$ cat config.mk
export PLATFORM = ihp-sg13g2
export DESIGN_NAME = wildcard_seq_scanner
export DESIGN_NICKNAME = d
export VERILOG_FILES = /design/src/rtl/wildcard_seq_scanner.sv
export SDC_FILE = /design/constraint.sdc
export NUM_CORES = 1
export LEC_CHECK = 0
export BUFFER_PORTS_ARGS = -buffer_cell sg13g2_buf_2
export CAP_MARGIN = 5
export CORE_MARGIN = 22
export CORE_UTILIZATION = 53
export DETAILED_ROUTE_END_ITERATION = 8
export GPL_TIMING_DRIVEN = 0
export PLACE_DENSITY = 0.77
export SLEW_MARGIN = 20
export SYNTH_ARGS = -nofsm -noshare
export SYNTH_HDL_FRONTEND = slang
export SYNTH_SLANG_ARGS = --single-unit
export TNS_END_PERCENT = 5
$ cat constraint.sdc
create_clock -name clk -period 1.3 [get_ports clk]
set_clock_uncertainty 0.05 [all_clocks]
set_input_delay 0.39 -clock clk [delete_from_list [all_inputs] [get_ports clk]]
set_output_delay 0.39 -clock clk [all_outputs]
set_load 0.02 [all_outputs]
$ cat src/rtl/wildcard_seq_scanner.sv
// Streaming wildcard sequence detector: loads a DEPTH-word pattern/mask, then flags every
// window of the last DEPTH accepted words that matches. Optional: WILDCARD_SCANNER_COUNT_WRAP_EN.

module wildcard_seq_scanner_cmp #(
  parameter int WIDTH = 3
) (
  input  logic [WIDTH-1:0] hist_i,
  input  logic [WIDTH-1:0] pat_i,
  input  logic [WIDTH-1:0] mask_i,
  output logic             hit_o
);
  assign hit_o = ((hist_i ^ pat_i) & ~mask_i) == '0;
endmodule

module wildcard_seq_scanner #(
  parameter int WIDTH = 3,
  parameter int DEPTH = 4,
  parameter int CNT_W = 8
) (
  input  logic             clk,
  input  logic             rst_n,
  input  logic             clear,
  input  logic             cfg_valid,
  output logic             cfg_ready,
  input  logic [WIDTH-1:0] cfg_data,
  input  logic [WIDTH-1:0] cfg_mask,
  input  logic             in_valid,
  output logic             in_ready,
  input  logic [WIDTH-1:0] in_data,
  output logic             match,
  output logic [CNT_W-1:0] match_count,
  output logic             scanning
);
  localparam int IW = (DEPTH > 1) ? $clog2(DEPTH) : 1;
  localparam int FW = $clog2(DEPTH + 1);

  typedef enum logic [1:0] {IDLE, LOAD, SCAN} state_e;

  state_e                        state_q, state_d;
  logic [IW-1:0]                 load_idx_q, load_idx_d;
  logic [DEPTH-1:0][WIDTH-1:0]   pat_q, pat_d;
  logic [DEPTH-1:0][WIDTH-1:0]   mask_q, mask_d;
  logic [DEPTH-1:0][WIDTH-1:0]   hist_q, hist_d;
  logic [FW-1:0]                 fill_q, fill_d;
  logic                          match_q, match_d;
  logic [CNT_W-1:0]              cnt_q, cnt_d;

  logic [DEPTH-1:0][WIDTH-1:0]   hist_shift;
  logic [DEPTH-1:0]              hit;
  logic [FW-1:0]                 fill_inc;
  logic [CNT_W-1:0]              cnt_inc;

  // Window compare runs on the shifted history so the word being accepted is included.
  always_comb begin
    for (int i = 0; i < DEPTH - 1; i++) hist_shift[i] = hist_q[i+1];
    hist_shift[DEPTH-1] = in_data;
  end

  for (genvar g = 0; g < DEPTH; g++) begin : g_cmp
    wildcard_seq_scanner_cmp #(.WIDTH(WIDTH)) u_cmp (
      .hist_i (hist_shift[g]),
      .pat_i  (pat_q[g]),
      .mask_i (mask_q[g]),
      .hit_o  (hit[g])
    );
  end

  assign fill_inc = (fill_q == FW'(DEPTH)) ? fill_q : fill_q + 1'b1;

`ifdef WILDCARD_SCANNER_COUNT_WRAP_EN
  assign cnt_inc = cnt_q + 1'b1;
`else
  assign cnt_inc = (cnt_q == '1) ? cnt_q : cnt_q + 1'b1;
`endif

  always_comb begin
    state_d    = state_q;
    load_idx_d = load_idx_q;
    pat_d      = pat_q;
    mask_d     = mask_q;
    hist_d     = hist_q;
    fill_d     = fill_q;
    cnt_d      = cnt_q;
    match_d    = 1'b0;
    if (clear) begin
      state_d    = IDLE;
      load_idx_d = '0;
      pat_d      = '0;
      mask_d     = '0;
      hist_d     = '0;
      fill_d     = '0;
      cnt_d      = '0;
    end else begin
      case (state_q)
        IDLE: begin
          state_d    = LOAD;
          load_idx_d = '0;
        end
        LOAD: begin
          if (cfg_valid) begin
            pat_d[load_idx_q]  = cfg_data;
            mask_d[load_idx_q] = cfg_mask;
            if (load_idx_q == IW'(DEPTH - 1)) begin
              state_d    = SCAN;
              load_idx_d = '0;
              hist_d     = '0;
              fill_d     = '0;
              cnt_d      = '0;
            end else begin
              load_idx_d = load_idx_q + 1'b1;
            end
          end
        end
        SCAN: begin
          if (in_valid) begin
            hist_d = hist_shift;
            fill_d = fill_inc;
            if (fill_inc == FW'(DEPTH) && (&hit)) begin
              match_d = 1'b1;
              cnt_d   = cnt_inc;
            end
          end
        end
        default: state_d = IDLE;
      endcase
    end
  end

  always_ff @(posedge clk or negedge rst_n) begin
    if (!rst_n) begin
      state_q    <= IDLE;
      load_idx_q <= '0;
      pat_q      <= '0;
      mask_q     <= '0;
      hist_q     <= '0;
      fill_q     <= '0;
      match_q    <= 1'b0;
      cnt_q      <= '0;
    end else begin
      state_q    <= state_d;
      load_idx_q <= load_idx_d;
      pat_q      <= pat_d;
      mask_q     <= mask_d;
      hist_q     <= hist_d;
      fill_q     <= fill_d;
      match_q    <= match_d;
      cnt_q      <= cnt_d;
    end
  end

  assign cfg_ready   = (state_q == LOAD);
  assign in_ready    = (state_q == SCAN);
  assign scanning    = (state_q == SCAN);
  assign match       = match_q;
  assign match_count = cnt_q;
endmodule
==> results of run 1 <==
[path summary, 6_finish.rpt]
path / startpoint / end / slack (ns)
worst max-delay path: state_q[0] / fill_q[2] / -0.08
worst min-delay path: hist_q[3] / hist_q[3] / 0.25
worst max register to register: state_q[0] / fill_q[2] / -0.08
worst min register to register: hist_q[3] / hist_q[3] / 0.25
max in group asynchronous: rst_n / mask_q[0] / 0.16
min in group asynchronous: rst_n / pat_q[5] / 0.48
[synth_stat cells (all sizes together)]
library cell / count
a21o: 2
a21oi: 35
a22oi: 8
and2: 1
and4: 2
buf: 12
dfrbpq: 49
inv: 17
mux2: 2
nand2: 60
nand2b: 29
nand3: 3
nand3b: 1
nand4: 4
nor2: 6
nor2b: 5
nor3: 13
nor4: 2
o21ai: 22
or2: 1
xnor2: 1
xor2: 11
[layout make-up]
cell class                      count  area [um2]
Sequential cell                    49        2410
Multi-Input combinational cell    208        2000
Clock inverter                      7        38.1
Clock buffer                        9         131
Timing Repair Buffer               67         700
Inverter                           17        94.3
Buffer                             12         163
Fill cell                         406        2830
[placed cells by master, fill, tap and decap left out, drive strengths merged]
master,synthesis,routed
nand2b,29,29
and2,1,1
or2,1,1
nor4,2,2
dfrbpq,49,49
nand2,60,60
a22oi,8,8
xnor2,1,1
inv,17,24
and4,2,2
nor2b,5,5
nand3b,1,1
xor2,11,11
nand4,4,4
buf,12,88
nor3,13,13
mux2,2,2
a21oi,35,35
nor2,6,6
nand3,3,3
o21ai,22,22
a21o,2,2
[power by group through the flow]
stage | Clock, uW | Sequential (uW) | Combinational [uW]
2_1_floorplan | 0 | 2080 | 54.4
3_3_place_gp | 0 | 2080 | 109
3_5_place_dp | 0 | 2080 | 123
4_1_cts | 630 | 2050 | 132
5_1_grt | 682 | 2050 | 185
6_report | 619 | 2050 | 171
[repair_timing]
action	4_1_cts	5_1_grt
setup buffers	3	21
setup endpoints to repair	36	42
gates resized for setup	14	33
pin swaps	2	18
[state kept, by name, indices dropped and copies added (netlist names)]
signal	flops
load_idx_q	2
hist_q	9
fill_q	3
mask_q	12
state_q	2
match_count	8
match	1
pat_q	12
[per-stage QoR]
stage / total power [uW] / hold WS, ns / worst slack (ns) / TNS [ns] / cells
2_1_floorplan: 2140 / 0.222 / -0.0160 / -0.0160 / 286
3_3_place_gp: 2190 / 0.236 / -0.257 / -2.79 / 311
3_5_place_dp: 2210 / 0.242 / -0.503 / -10.73 / 330
4_1_cts: 2820 / 0.248 / -0.0830 / -0.634 / 349
5_1_grt: 2920 / 0.270 / -0.137 / -1.51 / 369
6_report: 2840 / 0.249 / -0.0771 / -0.466 / 369
[critical path: stages, from the launching register on]
cell and delay (ns):
dfrbpq_2 0.21, nor2b_2 0.12, nand4_1 0.13, buf_2 0.12, buf_8 0.09, and2_1 0.09
buf_8 0.09, buf_16 0.08, buf_8 0.08, buf_16 0.07, o21ai_1 0.08, o21ai_1 0.05
[layer usage]
metal / GRT usage / part of all wire / up-vias
Metal5: 0 / 0.0026 / -
Metal4: 0.00288 / 0.062 / 2
Metal3: 0.0992 / 0.41 / 88
Metal2: 0.183 / 0.52 / 1041
Metal1: - / - / 1164
[cell families after synthesis]
kind of cell	count (synthesis)	synth area share
xor gates and xnor gates	12	0.0385
and+or+nand+nor	127	0.240
muxes	2	0.00803
DFF	49	0.531
AOI/OAI and AO/OA	67	0.139
buffers and inverters	29	0.0430
==> results.toml, run 1 <==
[run_status]
outcome = "finished with violations"
violations = "setup timing"

[placement]
dp_hpwl_um = 6560
dpl_cell_area_um2 = 4880
portBuffers = 25
gp_congestion = 0.483

[sta]
setup_viol = 14
worst_pin_slew_ns = 0.283
hold_violations = 0
worst_slack_ns = -0.0771
drv_fanout = 0
slew_headroom = 0.887
grt_setup_unrepaired = "yes"
fmax_mhz = 726
period_needed_ns = 1.38
drv_slew = 0
min_period_over_period = 1.06

[clock_network]
holdBufCountCts = 0
cts_root_buf = "buf_4"
numCtsBuffers = 9
clk_pin_slew_worst_paths_ns = 0.05
h-tree-depth = 3
cts_sinks = 49
worstSkewPairLatency_ns = 0.23
cts_tree = "built"
clockBufferDepth = 2

[power_and_ir_drop]
switchingPower_uw = 448
ir_drop_uv = 5150
p_leak_uw = 0.209
power.density_nw_per_um2 = 514
clkPwrFrac = 0.218
p_sw_frac = 0.157
p_int_uw = 2400
power_frac_seq = 0.722
combPwrFrac = 0.060

[yosys]
yosysTopAreaCellShare = 0.531
synth-warning-count = 1
synthCells = 286
synth_cell_types = 28
synth_seq_cells = 49
synth_area_um2 = 4520
syn-num-nets = 300
ys_seq_area_frac = 0.531
yosysTopAreaCell = "dfrbpq_1"
ys_top_cells_by_area = "dfrbpq_1 (53%), nand2_1 (9.5%), a21oi_1 (7.0%)"
syn_area_per_cell_um2 = 15.8

[floorplan]
rows = 24
boundaryPins = 26
start_util = 0.541
die_y_um = 136
core_um2 = 8360
die_w_um = 136
tap_cells = 0
dieArea_um2 = 18600

[layout]
area_growth_pct = 22.5
final_util = 0.662
antenna_cells = 0
final_layout_size_suffix_gt1_frac = 0.203
final_area_um2 = 5540
nets = 378

[worst_setup_path]
cp.required_ns = 1.37
end_kind = "register"
r2r_cells = 11
crit_fanout = 8
cp-start-kind = "register"
critPathKind = "reg -> reg"
crit_arrival_ns = 1.44

[global_routing]
grt_pass1_wl_um = 13800
grt_antenna_before_repair = 0
track_usage = 0.0684
grt_pass1_vias = 2168
grt_max_degree = 9
overflow = 0

[min_path]
worstHoldPathCells = 2
min-delay-path-class = "reg -> reg"

[route]
drtPass1Iterations = 4
drt.antenna.violating_nets = 0
drc_errors = 0
viasPerCell = 6.22
totalWireLength_um = 9230
wl_metal3_um = 3790
dr_total_vias = 2295
wl_metal2_um = 4840
wire_per_inst_um = 25.0
drt_iter0_markers = 206
wl_metal4_um = 569

[flow_run]
drv_cap = 0
Note: power is estimated with default switching activity, not from simulation.
==> run 2, diff against run 1 <==
--- a/config.mk
+++ b/config.mk
@@ -5,13 +5,15 @@
 export SDC_FILE = /design/constraint.sdc
 export NUM_CORES = 1
 export LEC_CHECK = 0
+export ABC_CLOCK_PERIOD_IN_PS = 1300
 export BUFFER_PORTS_ARGS = -buffer_cell sg13g2_buf_2
 export CAP_MARGIN = 5
+export CORE_ASPECT_RATIO = 0.75
 export CORE_MARGIN = 22
-export CORE_UTILIZATION = 53
+export CORE_UTILIZATION = 45
 export DETAILED_ROUTE_END_ITERATION = 8
 export GPL_TIMING_DRIVEN = 0
-export PLACE_DENSITY = 0.77
+export PLACE_DENSITY = 0.67
 export SLEW_MARGIN = 20
 export SYNTH_ARGS = -nofsm -noshare
 export SYNTH_HDL_FRONTEND = slang
==> run 2 against run 1 <==
Sequential share of layout area grew 1.8 points. Combinational power shrank 13%. Flip-flop and latch count is the same. Cell count shrank 3.8%. The run still ends with setup timing unresolved. Core utilization shrank 11 points. Register-to-register slack gained 0.04 ns. Sequential power is essentially flat. Clock power shrank 0.6%. Non-clock buffer count shrank 14. Die area grew 12%. Clock-buffer cell count is the same. Largest power group unchanged. Via count shrank 7.6%.
==> results.toml, run 2 (same netlist as run 1, synthesis figures left out) <==
[floorplan]
core_um2 = 9580
rows = 22
start_util = 0.472
die_w_um = 160
boundaryPins = 26
die_y_um = 131
dieArea_um2 = 20900
tap_cells = 0

[placement]
portBuffers = 25
gp_congestion = 0.488
dp_hpwl_um = 7020
dpl_cell_area_um2 = 4900

[sta]
fmax_mhz = 741
min_period_over_period = 1.04
slew_headroom = 0.892
setup-tns-final_ns = -0.280
drv_fanout = 0
grt_setup_unrepaired = "yes"
drv_slew = 0
period_needed_ns = 1.35
setup_viol = 12
hold_violations = 0
worst_pin_slew_ns = 0.272
worst_slack_ns = -0.0496

[global_routing]
track_usage = 0.0617
grt_pass1_wl_um = 14700
grt_pass1_vias = 2267
grt_antenna_before_repair = 0
overflow = 0
grt_max_degree = 9

[worst_setup_path]
critPathKind = "in -> reg"
cp.required_ns = 1.37
crit_arrival_ns = 1.42
r2r_start = "state_q[0]"
r2r_end = "fill_q[2]"
cp-start-kind = "primary input"
r2r_setup_slack_ns = -0.04
crit_fanout = 6
worstSetupStartpoint = "in_data[2]"
r2r_cells = 11
end_kind = "register"
cp-endpoint = "match_count[0]"

[route]
drc_errors = 0
wl_metal4_um = 65
drtPass1Iterations = 4
wire_per_inst_um = 25.8
totalWireLength_um = 9170
wl_metal3_um = 4460
viasPerCell = 5.97
drt_iter0_markers = 86
drt.antenna.violating_nets = 0
dr_total_vias = 2120
wl_metal2_um = 4640

[layout]
fillers = 543
layout_commonest_cell = "nand2_1"
multi_input_area_um2 = 1960
final_cell_mix = "nand2_1 (58), dfrbpq_1 (44), a21oi_1 (35)"
final_util = 0.555
antenna_cells = 0
nets = 364
top_regs = "mask_q: 12 flops, pat_q: 12 flops, hist_q: 9 flops"
final_area_um2 = 5320
area_growth_pct = 17.6
final_layout_size_suffix_gt1_frac = 0.189
seq_area_um2 = 2410

[clock_network]
cts_sinks = 49
worstSkewPairLatency_ns = 0.24
holdBufCountCts = 0
numCtsBuffers = 9
cts_root_buf = "buf_4"
clockBufferDepth = 2
clk_pin_slew_worst_paths_ns = 0.05
h-tree-depth = 3
cts_tree = "built"

[power_and_ir_drop]
power.density_nw_per_um2 = 530
ir_drop_uv = 4300
finalPower_uw = 2820
p_leak_uw = 0.288

[flow_run]
drv_cap = 0

[run_status]
outcome = "finished with violations"
violations = "setup timing"

[min_path]
min-delay-path-class = "reg -> reg"
run 2: layer usage:
| metal | up-vias | share of wire | global-route usage |
|---|---|---|---|
| Metal2 | 969 | 0.51 | 0.144 |
| Metal1 | 1129 | - | - |
| Metal5 | - | 0 | 0 |
| Metal3 | 22 | 0.49 | 0.107 |
| Metal4 | 0 | 0.0071 | 0 |
run 2: how the worst min path moves through the flow:
stage	from	to	slack (ns)	cells after the start
after floorplan	hist_q[4]	hist_q[4]	0.22	2
after global placement	hist_q[5]	hist_q[5]	0.23	2
after detailed placement	hist_q[5]	hist_q[5]	0.24	2
after CTS	hist_q[5]	hist_q[5]	0.25	2
after global routing	in_data[0]	hist_q[9]	0.27	3
final	hist_q[5]	hist_q[5]	0.25	2
run 2: timing repair:
action / CTS / global route
setup endpoints to repair: 37 / 39
gates cloned: 0 / 0
pin swaps: 5 / 6
resized for setup: 21 / 15
setup buffers: 7 / 0
run 2: final cells by class:
cell class,instances,share of cell area
multi-input cells,208,0.369
inverters,17,0.0177
clock buffers,9,0.0246
clock inverters,7,0.00717
repair buffers,53,0.106
flip-flops and latches,49,0.453
plain buffers,12,0.0222
run 2: power breakdown:
group	internal [uW]	switching [uW]
logic	62.3	87.0
clock network	271	343
registers	2050	7.24
run 2: through the flow:
step / hold WS, ns / setup slack, ns / std cells
5_1_grt: 0.272 / -0.125 / 355
3_5_place_dp: 0.238 / -0.563 / 332
6_report: 0.252 / -0.0496 / 355
3_3_place_gp: 0.233 / -0.264 / 311
2_1_floorplan: 0.222 / -0.0160 / 286
4_1_cts: 0.252 / -0.0491 / 355
run 2: worst max-delay path, stage by stage:
cell     delay (ns)
buf_8          0.06
xor2_1         0.12
a22oi_1        0.18
nand4_1        0.20
nor3_2         0.22
nor2b_1        0.15
mux2_1         0.10
